**src/rtl/piso_read_ctrl.sv**
```systemverilog
// Read sequencer for a 74x165-style parallel-in/serial-out shift register chain.
// Loads the chain, clocks WIDTH bits out on QH and presents them as one word over VALID/READY.
module piso_read_ctrl #(
  parameter int WIDTH = 8,
  parameter int DIV   = 4
) (
  input  logic             CLK,
  input  logic             RST,
  input  logic             START,
  output logic             BUSY,
  output logic             SH_LD,
  output logic             CLK_INH,
  output logic             SCLK,
  input  logic             QH,
  output logic [WIDTH-1:0] DATA,
  output logic             VALID,
  input  logic             READY
);

  localparam int PW = (DIV > 1) ? $clog2(DIV) : 1;
  localparam int BW = $clog2(WIDTH + 1);
  localparam logic [PW-1:0] PH_LAST  = PW'(DIV - 1);
  localparam logic [BW-1:0] BIT_LAST = BW'(WIDTH - 1);

  typedef enum logic [2:0] {
    S_IDLE, S_LOAD, S_SETTLE, S_HIGH, S_LOW, S_DONE
  } state_t;

  state_t          r_state;
  state_t          w_next;
  logic [PW-1:0]   r_phase;
  logic [BW-1:0]   r_bits;
  logic            w_ph_last;
  logic            w_sample;

  assign w_ph_last = (r_phase == PH_LAST);

  always_comb begin
    w_next   = r_state;
    w_sample = 1'b0;
    case (r_state)
      S_IDLE:   if (START) w_next = S_LOAD;
      S_LOAD:   if (w_ph_last) w_next = S_SETTLE;
      S_SETTLE: begin
        if (w_ph_last) begin
          w_sample = 1'b1;
          w_next   = S_HIGH;
        end
      end
      S_HIGH:   if (w_ph_last) w_next = S_LOW;
      S_LOW: begin
        if (w_ph_last) begin
          w_sample = 1'b1;
          // The sample taken now is the last one when WIDTH-1 were already collected.
          w_next   = (r_bits == BIT_LAST) ? S_DONE : S_HIGH;
        end
      end
      S_DONE:   if (READY) w_next = S_IDLE;
      default:  w_next = S_IDLE;
    endcase
  end

  always_ff @(posedge CLK or posedge RST) begin
    if (RST) begin
      r_state <= S_IDLE;
      r_phase <= '0;
      r_bits  <= '0;
      DATA    <= '0;
    end else begin
      r_state <= w_next;
      if (r_state == S_IDLE || r_state == S_DONE || w_ph_last)
        r_phase <= '0;
      else
        r_phase <= r_phase + PW'(1);
      if (r_state == S_IDLE)
        r_bits <= '0;
      else if (w_sample)
        r_bits <= r_bits + BW'(1);
      if (w_sample)
        DATA <= {DATA[WIDTH-2:0], QH};
    end
  end

  // Outputs are registered from the next state so they line up with r_state.
  always_ff @(posedge CLK or posedge RST) begin
    if (RST) begin
      SH_LD   <= 1'b1;
      CLK_INH <= 1'b1;
      SCLK    <= 1'b0;
      VALID   <= 1'b0;
      BUSY    <= 1'b0;
    end else begin
      SH_LD   <= (w_next != S_LOAD);
      CLK_INH <= !(w_next == S_SETTLE || w_next == S_HIGH || w_next == S_LOW);
      SCLK    <= (w_next == S_HIGH);
      VALID   <= (w_next == S_DONE);
      BUSY    <= (w_next != S_IDLE);
    end
  end

endmodule

```
**config.mk**
```make
export PLATFORM = ihp-sg13g2
export DESIGN_NAME = piso_read_ctrl
export DESIGN_NICKNAME = d
export VERILOG_FILES = /design/src/rtl/piso_read_ctrl.sv
export SDC_FILE = /design/constraint.sdc
export NUM_CORES = 1
export LEC_CHECK = 0
export BUFFER_PORTS_ARGS = -buffer_cell sg13g2_buf_2
export CAP_MARGIN = 25
export CELL_PAD_IN_SITES_DETAIL_PLACEMENT = 1
export CELL_PAD_IN_SITES_GLOBAL_PLACEMENT = 2
export CORE_MARGIN = 20
export CORE_UTILIZATION = 41
export CTS_BUF_LIST = sg13g2_buf_16
export DETAILED_ROUTE_END_ITERATION = 8
export GPL_TIMING_DRIVEN = 0
export PLACE_DENSITY_LB_ADDON = 0.1
export RECOVER_POWER = 50
export SKIP_LAST_GASP = 1
export SLEW_MARGIN = 0
export SYNTH_ARGS = -nofsm -noshare
export SYNTH_HDL_FRONTEND = slang
export SYNTH_SLANG_ARGS = --single-unit
```
**constraint.sdc**
```tcl
create_clock -name CLK -period 1.8 [get_ports CLK]
set_input_delay 0.36 -clock CLK [delete_from_list [all_inputs] [get_ports CLK]]
set_output_delay 0.36 -clock CLK [all_outputs]
set_load 0.03 [all_outputs]
```
# ---- Yosys cells after proc, flatten, opt, wreduce, memory -nomap -nowiden
# Index checks and enable logic that the tools add are counted.
dict set report word_totals {
  out_inout_bits 13
  regBits 22
  wordCells 45
  input_bits 5
}
dict set report classes {
  n_reduce_logical 9
  addsub 2
  muxes 13
  n_eq_ne 12
}
# cell n
set op_table {}
lappend op_table {{3-bit 2-to-1 mux} 7}
lappend op_table {{3-bit case mux with 6 select lines} 1}
lappend op_table {{3-bit by 2-bit equality test with 1-bit output (second input constant)} 4}
lappend op_table {{3-bit equality test (second input constant)} 4}
lappend op_table {{4-bit 2-to-1 mux} 2}
lappend op_table {{4-bit by 1-bit adder with 4-bit output (second input constant)} 1}
lappend op_table {{4-bit by 3-bit equality test with 1-bit output (second input constant)} 1}
lappend op_table {{1-bit logical OR} 4}
lappend op_table {{3-bit by 1-bit equality test with 1-bit output (second input constant)} 1}
lappend op_table {{3-bit logical NOT} 1}
lappend op_table {{3-bit by 1-bit inequality test with 1-bit output (second input constant)} 1}
lappend op_table {{3-bit nonzero test} 1}
lappend op_table {{2-bit by 1-bit adder with 2-bit output (second input constant)} 1}
lappend op_table {{2-bit equality test (second input constant)} 1}
lappend op_table {{1-bit 2-to-1 mux} 2}
lappend op_table {{2-bit 2-to-1 mux} 1}
lappend op_table {{2-bit nonzero test} 1}
lappend op_table {{2-bit OR reduction} 1}
lappend op_table {{1-bit logical NOT} 1}

# ---- Logic depth before layout (Yosys ltp)
# Gate-level depths: netlist (run 1).
dict set report depth {
  word_depth 8
  ltp_mapped 6
  depth_no_buf 4
}

# ---- Worst setup path after synthesis (run 1)
# Ideal clock, no wire load.
dict set report synth_timing {
  kind {reg-to-reg}
  from {register r_state[1]}
  to {register DATA[1]}
  period_less_slack_ps 926
  setup_ps 123
  stages_incl_launch_ff 6
  path_buffers 2
  arrival_time_ps 804
  t_required_ps 1677
  setup_slack_ps 874
  path_cell_list {dfrbpq_1 > buf_16 > xnor2_1 > nor3_2 > buf_4 > mux2_1}
}
dict set report synth_via {
  elab_chain_len 3
  word_cells_on_any_way 4
  classes_between {2 x eq/ne; 1 x mux; 1 x reduce/logical}
}
# item line_no
set synth_rtl {}
lappend synth_rtl {{start, declared} 29} ;# state_t r_state;
lappend synth_rtl {{start signal, assigned} 70} ;# r_state <= w_next;
lappend synth_rtl {{3-bit equality test or 3-bit by 2-bit equality test with 1-bit output (tied branches)} 41} ;# case (r_state)
lappend synth_rtl {{2-bit OR reduction (no line) (*)} --}
lappend synth_rtl {{1-bit 2-to-1 mux (*)} --}
lappend synth_rtl {{end signal, assigned} 80} ;# DATA <= {DATA[WIDTH-2:0], QH};
lappend synth_rtl {{end, declared} 15} ;# output logic [WIDTH-1:0] DATA,
# Every way passes the cells marked *; elsewhere a longest branch is shown, timed or not.
# A chain may end at the register's enable or synchronous reset.

# ---- Final worst setup path (run 1)
dict set report layout_timing {
  from {register r_state[1]}
  to {register DATA[0]}
}
# Same word-level chain as after synthesis.

==> results.md, run 1 <==
- Sequential fraction of the synthesis area: between 50% and 60%
- Initial core utilization: between 40% and 50%
- Max stage delay on crit path: 0.21 ns
- Crit path DAT: between 1 and 1.5 ns
- Max-cap violations: 0
- Critical-path top delay cell: dfrbpq_1
- Critical path class: flip-flop to flip-flop
- Clock Latency Late Sink: 0.13 ns
- Dpl hpwl: 2.39 mm
- Placed cell area: around 2100 µm²
- Final Skew: around 0.00085 ns
- Setup TNS: 0 ns
- Top-level I/O count: 18
- DIE HEIGHT: 108 µm
- Int Power: 0.00106 W
- Critical-path maximum fanout: 8
- Yosys reg bits: 22
- Most frequent cells in the layout: dfrbpq_1, buf_1, mux2_1, inv_1, nor2_1
- CTS clk-pin slew, worst paths: 0.02 ns
- Final period utilization: 78.5%
- Comb pwr share: ~2.2%
- Metal4 wire length: 15 µm
- Setup Fix Bufs, Post-CTS: 0
- Post-Syn Area: 1890 µm²
- Clock Tree Buf Depth: 2
- Unrepaired setup endpoints after global routing: false
- Fill cells: 283
- Hold_ws: 0.312 ns
- Layout net count: 131
- Inst Count DP: ~120
- Num Clock Sinks: 22
- CP Cell Sequence: buf_16, buf_1, xnor2_1, nor3_2, buf_4, buf_1, mux2_1
- Port Buffer Count: 17
- Final Hold Viols: 0
- Status: finished, final reports clean
- Cell variety after synth: 25
- Vias in the first global route: 833
- WL Metal3: 1.35 mm
- Startpoint Class: flip-flop
- Mapped Cells: 94
- Max-slew violations: 0
- Gr ovfl total: 0
- Leak: 132 nW
- Final setup vio count: 0
- Routed vias/inst: slightly below 6
- CP Capture Type: flip-flop
- Slew headroom: 84.8%
- Share of layout cells above drive strength 1: 11.1%
- Gpl congestion: 0.478
- Place WS: approximately 0.39 ns
- Pre-antenna DRT Iters: 4
- Post-CTS Hold Buffers: 0
- Switching fraction of total power: 13.5%
- CTS tree: built
- Non-Filler Instances: 126
- H-tree lvl count: 2
- Die Width: 108 µm
- CTS Buf Count: 5
- # DRC: 0
- Post-Route WL: 2.98 mm
- PD cells: 531 nW/µm²
- CTS root buffer: buf_16
- Slew at the pin closest to its max-slew limit: 0.382 ns
- Yosys Warn Count: 1
- Largest net degree at the start of global routing: 9
- Wl on Metal2: 1.61 mm
- Well Taps: 0
- Synth Area per Inst: 20.1 µm²
- Core ar.: roughly 4300 µm²
- Ant. Diodes: 0
- Site Rows: 17
- Area grow syn2layout: 22.6%
- Tmin final: approximately 1.4 ns
- Vias: 736
- Initial antenna violation count: 0
- Setup ws final: 0.386 ns
- Post-CTS Resized: 0
- Fmax: between 700 and 800 MHz
- Reg power frac: between 50 and 60%
- Antenna-violating nets left: 0
- Drt initial violations: 29
- Peak supply drop: 5.46 mV
- Net switching power: between 0.00015 and 0.0002 W
- Crit path required time: 1.81 ns
- Global-route wire length before repair: 5.06 mm
- Max-fanout violation count: 0
- Cell repeated most along the worst path: buf_1
- Worst Hold Class: flip-flop to flip-flop
- Avg WL per Cell: ~24 µm
- Clock power share: 45.0%
- Final instance area: 2320 µm²
- GRT Total Usage: under 10%
- Syn_nets: 99
- Total die area: 11600 µm²
[registers in the layout, indices dropped and copies added (netlist names)]
name,count
BUSY,1
CLK_INH,1
DATA,8
SCLK,1
SH_LD,1
VALID,1
r_bits,4
r_phase,2
r_state,3
[path summary, 6_finish.rpt]
kind | from | end | slack, ns | cells after the start
setup / recovery | r_state[1]$_DFF_PP0_ | DATA[0]$_DFFE_PP0P_ | 0.39 | 7
hold / removal | DATA[7]$_DFFE_PP0P_ | DATA[7]$_DFFE_PP0P_ | 0.31 | 1
setup reg to reg | r_state[1]$_DFF_PP0_ | DATA[0]$_DFFE_PP0P_ | 0.39 | 7
hold reg to reg | DATA[7]$_DFFE_PP0P_ | DATA[7]$_DFFE_PP0P_ | 0.31 | 1
max in group asynchronous | RST | SH_LD$_DFF_PP1_ | 0.93 | 4
min in group asynchronous | RST | r_bits[3]$_DFFE_PP0P_ | 0.58 | 3
[stage by stage]
step | total power (W) | utilization [%]
CTS | 0.00124 | 53.8
detailed placement | 0.000683 | 48.4
floorplan | 0.000669 | -
global placement | 0.000680 | 47.0
finish | 0.00123 | 53.3
global route | 0.00126 | 53.3
[cell type report]
class | instances | area [µm²] | area share, %
timing repair buffer | 25 | 189 | 8.14
inverter | 8 | 43.5 | 1.88
clock inverter | 2 | 10.9 | 0.470
sequential | 22 | 1080 | 46.5
multi-input combinational | 60 | 693 | 29.9
clock buffer | 5 | 227 | 9.79
buffer | 4 | 76.2 | 3.29
[cell families after synthesis]
family,synth area share [%]
AND/OR/NAND/NOR,13.8
flip-flops,57.0
AO/OA/AOI/OAI,7.87
buffers and inverters,6.33
multiplexers,9.60
XOR/XNOR,5.37
[synth_stat cells (all sizes together)]
cell type,number,area [µm²]
nand2b,3,27.2
a22oi,2,21.7
mux2,10,181
xnor2,5,72.6
a21oi,6,54.4
nor4,2,32.7
and2,1,9.07
nor2,10,72.6
nor3,2,25.4
nand3,2,18.1
a221oi,2,29.0
nand2,5,36.3
and3,1,12.7
buf,4,76.2
dfrbpq,22,1080
xor2,2,29.0
a21o,2,25.4
inv,8,43.5
nor2b,3,27.2
o21ai,2,18.1
[per-layer routing]
metal	vias up	global-route usage [%]	share of wire (%)
Metal4	0	0	0.50
Metal3	4	6.51	45
Metal1	396	-	-
Metal5	-	0	0
Metal2	336	10.3	54
[critical path, delay by kind of cell (launching register included)]
family        cells  cell delay [ns]
xor+xnor          1             0.20
flops             1             0.21
simple gates      1             0.12
mux               1             0.21
buf+inv           4             0.56
[power by group through the flow]
| stage | logic (W) | registers [W] | clock network (W) |
|---|---|---|---|
| 6_report | 0.0000270 | 0.000649 | 0.000553 |
| 5_1_grt | 0.0000301 | 0.000649 | 0.000584 |
| 4_1_cts | 0.0000294 | 0.000649 | 0.000562 |
| 3_5_place_dp | 0.0000293 | 0.000653 | 0 |
| 3_3_place_gp | 0.0000268 | 0.000653 | 0 |
| 2_1_floorplan | 0.00000962 | 0.000659 | 0 |
Power figures use the tool's default switching activity.
==> inputs of run 2 (changes only) <==
Settings changed: CORE_UTILIZATION 41 to 34.
Clock period 1.8 ns to 1.2 ns, I/O delays scaled along.
==> results.md, run 2 (synthesis gave the netlist of run 1 again) <==
- Site Rows: 19
- Tmin final: 1.12 ns
- Leak: 193 nW
- Vias in the first global route: approximately 870
- Critical-path top delay cell: dfrbpq_2
- CTS root buffer: buf_16
- Crit path required time: roughly 1.2 ns
- Status: finished, final reports clean
- Max-fanout violation count: 0
- Share of layout cells above drive strength 1: between 10% and 20%
- Routed vias/inst: 6.03
- Largest Register: DATA
- Final instance area: 2340 µm²
- CP Cell Sequence: buf_16, buf_4, xnor2_1, buf_2, nor4_2, nand2_1, mux2_1
- Most common cell after layout, fill and taps aside: dfrbpq_1
- CTS clk-pin slew, worst paths: ~0.020 ns
- Worst Hold Class: input port to flip-flop
- Vias: 760
- H-tree lvl count: 2
- Worst Setup EP: r_bits[2]$_DFFE_PP0P_
- CTS Buf Count: 5
- Core ar.: around 5300 µm²
- Unrepaired setup endpoints after global routing: false
- Total die area: 13100 µm²
- Gr ovfl total: 0
- Max-slew violations: 0
- Pre-antenna DRT Iters: 3
- Gpl congestion: 0.471
- Clock Tree Buf Depth: 2
- Fmax: 890 MHz
- Post-Route WL: 3.15 mm
- Register area: 1080 µm²
- Placed cell area: 2100 µm²
- WP depth: 7
- Port Buffer Count: 17
- R2R cell count: 7
- Area grow syn2layout: 23.5%
- Well Taps: 0
- Peak supply drop: between 5 and 6 mV
- CTS tree: built
- Die Width: 115 µm
- Top flop regs: DATA: 8 flops, r_bits: 4 flops, r_state: 3 flops
- Launching point of the worst reg2reg path: r_state[1]$_DFF_PP0_
- Max stage delay on crit path: 0.19 ns
- Worst Path Buf+Inv: 3
- Antenna-violating nets left: 0
- CP Capture Type: flip-flop
- Fill cells: 370
- Post-layout util: 43.7%
- Slew at the pin closest to its max-slew limit: about 0.33 ns
- Critical path startpoint: r_state[1]$_DFF_PP0_
- # DRC: 0
- Multi-input gate area: 693 µm²
- Dpl hpwl: about 2.4 mm
- DIE HEIGHT: 115 µm
- Crit path DAT: 1.14 ns
- Layout net count: 131
- Final Hold Viols: 0
- GRT Total Usage: 3.64%
- Clock Latency Late Sink: 0.13 ns
- Max reg flops: 8
- Final period utilization: approximately 94%
- Largest net degree at the start of global routing: 9
- Final setup vio count: 0
- Final Skew: 0.000730 ns
- Global-route wire length before repair: 5.20 mm
- Worst r2r dst: r_bits[2]$_DFFE_PP0P_
- Initial core utilization: 35.4%
- Drt initial violations: 31
- Num Clock Sinks: 22
- CP top delay family: simple AND/OR/NAND/NOR gates
- PD cells: 791 nW/µm²
- Startpoint Class: flip-flop
- Max-cap violations: 0
- Initial antenna violation count: 0
- Critical path class: flip-flop to flip-flop
- Most frequent cells in the layout: dfrbpq_1, buf_1, mux2_1, inv_1, nor2_1
- Top-level I/O count: 18
- Critical-path maximum fanout: 8
- Ant. Diodes: 0
- R2R setup slack: 0.08 ns
- Slew headroom: 86.9%
- Avg WL per Cell: 25.0 µm
==> run 2: cell types whose count changed in the layout (fill, tap and decap cells not counted) <==
| cell | delta |
|---|---|
| buf_1 | -3 |
| buf_4 | +2 |
| dfrbpq_2 | +1 |
| buf_2 | +1 |
| dfrbpq_1 | -1 |
==> run 2: final cells by class <==
class	instances	share of cell area [%]
flip-flops and latches	22	46.2
multi-input cells	60	29.7
clock buffers	5	9.71
repair buffers	25	8.78
plain buffers	4	3.26
inverters	8	1.86
clock inverters	2	0.466
==> run 2: worst min path at each step <==
stage,end,startpoint,cells after the start
2_1_floorplan,r_phase[0]$_DFF_PP0_,r_phase[0]$_DFF_PP0_,1
3_3_place_gp,DATA[7]$_DFFE_PP0P_,DATA[7]$_DFFE_PP0P_,1
3_5_place_dp,DATA[7]$_DFFE_PP0P_,DATA[7]$_DFFE_PP0P_,1
4_1_cts,BUSY$_DFF_PP0_,START,3
5_1_grt,DATA[0]$_DFFE_PP0P_,QH,2
6_report,BUSY$_DFF_PP0_,START,3
==> run 2: metal layers <==
metal	GRT usage [%]	vias to the layer above	wire length, µm
Metal2	9.07	358	1700
Metal3	5.89	6	1420
Metal5	0	-	0
Metal1	-	396	-
Metal4	0	0	23
==> run 2: timing repair <==
| item | in CTS | in global routing |
|---|---|---|
| gates resized for setup | 3 | 3 |
| pin swaps | 1 | 3 |
| cloned | 0 | 0 |
| setup buffers | 1 | 0 |
| endpoints found under the setup margin | 10 | 10 |
| hold buffers | 0 | 0 |
==> run 2: power by group <==
group / total [W] / internal, W / switching [W]
Clock: 0.000833 / 0.000611 / 0.000222
Combinational: 0.0000401 / 0.0000138 / 0.0000263
Sequential: 0.000974 / 0.000970 / 0.00000428
Total: 0.00185 / 0.00159 / 0.000253
==> run 2: worst min-delay path: stages <==
cell and delay, ns:
buf_2 0.07, inv_1 0.03, a22oi_1 0.05
==> run 2: through the flow <==
stage	total power [W]	instances	setup WS, ns	hold slack, ns	setup TNS, ns
2_1_floorplan	0.00100	94	0.274	0.293	0
3_3_place_gp	0.00102	111	0.162	0.308	0
3_5_place_dp	0.00102	118	-0.223	0.312	-1.76
4_1_cts	0.00187	126	0.0176	0.299	0
5_1_grt	0.00190	126	0.00269	0.302	0
6_report	0.00185	126	0.0766	0.299	0
==> inputs of run 3 (changes only) <==
Settings changed: CORE_UTILIZATION 34 to 36, CTS_BUF_LIST sg13g2_buf_16 to sg13g2_buf_4 sg13g2_buf_8.
==> results.md, run 3 (synthesis gave the netlist of run 1 again) <==
- Status: finished, final reports clean
- H-tree lvl count: 2
- Max stage delay on crit path: 0.20 ns
- Max-cap violations: 0
- Total die area: 12600 µm²
- Area grow syn2layout: 15.9%
- Post-CTS Hold Buffers: 0
- Most common cell after layout, fill and taps aside: dfrbpq_1
- Avg WL per Cell: 25.5 µm
- Worst r2r dst: r_bits[2]$_DFFE_PP0P_
- Startpoint Class: flip-flop
- Clock Latency Late Sink: 0.20 ns
- Int Power: 0.00114 W
- Top-level I/O count: 18
- Crit path required time: 1.28 ns
- # DRC: 0
- Max-fanout violation count: 0
- Final instance area: roughly 2200 µm²
- Placed cell area: 2100 µm²
- Die Width: 112 µm
- Layout net count: approximately 130
- CTS Buf Count: 5
- Gpl congestion: 0.464
- Hold Startpoint: START
- Vias: 746
- Pre-antenna DRT Iters: 4
- Ant. Diodes: 0
- Switching fraction of total power: 15.1%
- Initial antenna violation count: 0
- Global-route wire length before repair: approximately 5.3 mm
- Peak supply drop: approximately 3.7 mV
- CTS tree: built
- Gr ovfl total: 0
- Reg power frac: about 72%
- Core ar.: 4900 µm²
- Hold EP: BUSY$_DFF_PP0_
- Post-layout util: 44.7%
- Slew at the pin closest to its max-slew limit: between 0.3 and 0.4 ns
- WL Metal3: 1.40 mm
- Drt initial violations: 30
- CTS clk-pin slew, worst paths: 0.05 ns
- Max-slew violations: 0
- Launching point of the worst reg2reg path: r_state[1]$_DFF_PP0_
- Fmax: 902 MHz
- CP Cell Sequence: buf_16, buf_8, xnor2_1, buf_2, nor4_2, nand2_1, mux2_1
- GRT Total Usage: 4.01%
- Top flop regs: DATA: 8 flops, r_bits: 4 flops, r_state: 3 flops
- Routed vias/inst: 5.92
- Antenna-violating nets left: 0
- Largest Register: DATA
- Worst Hold Class: input port to flip-flop
- DIE HEIGHT: 112 µm
- Critical path class: flip-flop to flip-flop
- Site Rows: 18
- Vias in the first global route: around 830
- Unrepaired setup endpoints after global routing: false
- CTS root buffer: buf_4
- Tmin final: 1.11 ns
- R2R cell count: 7
- Num Clock Sinks: 22
- Initial core utilization: 38.6%
- Most frequent cells in the layout: dfrbpq_1, buf_1, mux2_1, inv_1, nor2_1
- Dpl hpwl: 2.34 mm
- Critical-path maximum fanout: 8
- Wl on Metal2: roughly 1.8 mm
- Critical-path top delay cell: dfrbpq_2
- Share of layout cells above drive strength 1: 15.1%
- Final Hold Viols: 0
- Crit path DAT: 1.19 ns
- Net switching power: 0.000203 W
- Final period utilization: 92.4%
- Largest net degree at the start of global routing: 9
- Post-Route WL: 3.22 mm
- PD cells: 611 nW/µm²
- Leak: around 170 nW
- Slew headroom: between 80% and 90%
- Final Skew: 0.00458 ns
- Hold path cells: 3
- Metal4 wire length: between 20 and 30 µm
- Clock Tree Buf Depth: 2
- Fill cells: 328
- Comb pwr share: 3.0%
- Max reg flops: 8
- CP Capture Type: flip-flop
- Well Taps: 0
- Clock power share: 24.7%
- Hold_ws: between 0.2 and 0.25 ns
- Final setup vio count: 0
- R2R setup slack: 0.09 ns
- Port Buffer Count: 17
==> run 3: per-stage QoR <==
stage / TNS, ns / total power [W] / setup WS (ns) / instances
after detailed placement: -1.60 / 0.00102 / -0.208 / 118
after floorplan: 0 / 0.00100 / 0.274 / 94
final: 0 / 0.00134 / 0.0912 / 126
after global placement: 0 / 0.00102 / 0.170 / 111
after CTS: 0 / 0.00136 / 0.0199 / 126
after global routing: 0 / 0.00139 / 0.0132 / 126
==> run 3: how the worst max path moves through the flow <==
| stage | startpoint | end | slack, ns | depth (start not counted) |
|---|---|---|---|---|
| after floorplan | r_state[1]$_DFF_PP0_ | DATA[1]$_DFFE_PP0P_ | 0.27 | 5 |
| after global placement | RST | r_phase[1]$_DFF_PP0_ | 0.17 | 2 |
| after detailed placement | r_state[1]$_DFF_PP0_ | DATA[3]$_DFFE_PP0P_ | -0.21 | 7 |
| after CTS | r_state[1]$_DFF_PP0_ | r_bits[2]$_DFFE_PP0P_ | 0.02 | 7 |
| after global routing | r_state[1]$_DFF_PP0_ | r_bits[2]$_DFFE_PP0P_ | 0.01 | 7 |
| final | r_state[1]$_DFF_PP0_ | r_bits[2]$_DFFE_PP0P_ | 0.09 | 7 |
==> run 3: what timing repair did <==
item,in CTS,in global routing
gates resized for setup,3,4
setup buffers,1,0
setup endpoints to repair,9,10
pin swaps,1,3
==> run 3: routing by layer <==
| metal | track usage [%] | share of wire [%] | vias up |
|---|---|---|---|
| Metal1 | - | - | 398 |
| Metal4 | 0.0387 | 0.81 | 0 |
| Metal2 | 10.8 | 56 | 338 |
| Metal3 | 5.89 | 43 | 10 |
| Metal5 | 0 | 0 | - |
==> run 3: power by group through the flow <==
| stage | clock, W | sequential [W] | combinational [W] |
|---|---|---|---|
| 2_1_floorplan | 0 | 0.000988 | 0.0000144 |
| 3_3_place_gp | 0 | 0.000980 | 0.0000404 |
| 3_5_place_dp | 0 | 0.000980 | 0.0000430 |
| 4_1_cts | 0.000346 | 0.000968 | 0.0000436 |
| 5_1_grt | 0.000380 | 0.000968 | 0.0000446 |
| 6_report | 0.000331 | 0.000969 | 0.0000404 |
==> run 3: area by class of cell <==
class	count	area, µm²	share of cell area (%)
flip-flops and latches	22	1080	49.3
multi-input cells	60	693	31.6
repair buffers	25	216	9.85
plain buffers	4	76.2	3.48
clock buffers	5	72.6	3.31
inverters	8	43.5	1.99
clock inverters	2	10.9	0.497
==> run 3: critical path: cells and delay by family (launching register included) <==
| kind | cells | cell delay, ns |
|---|---|---|
| xor+xnor | 1 | 0.11 |
| buf+inv | 3 | 0.26 |
| flops | 1 | 0.20 |
| mux | 1 | 0.15 |
| simple gates | 2 | 0.28 |
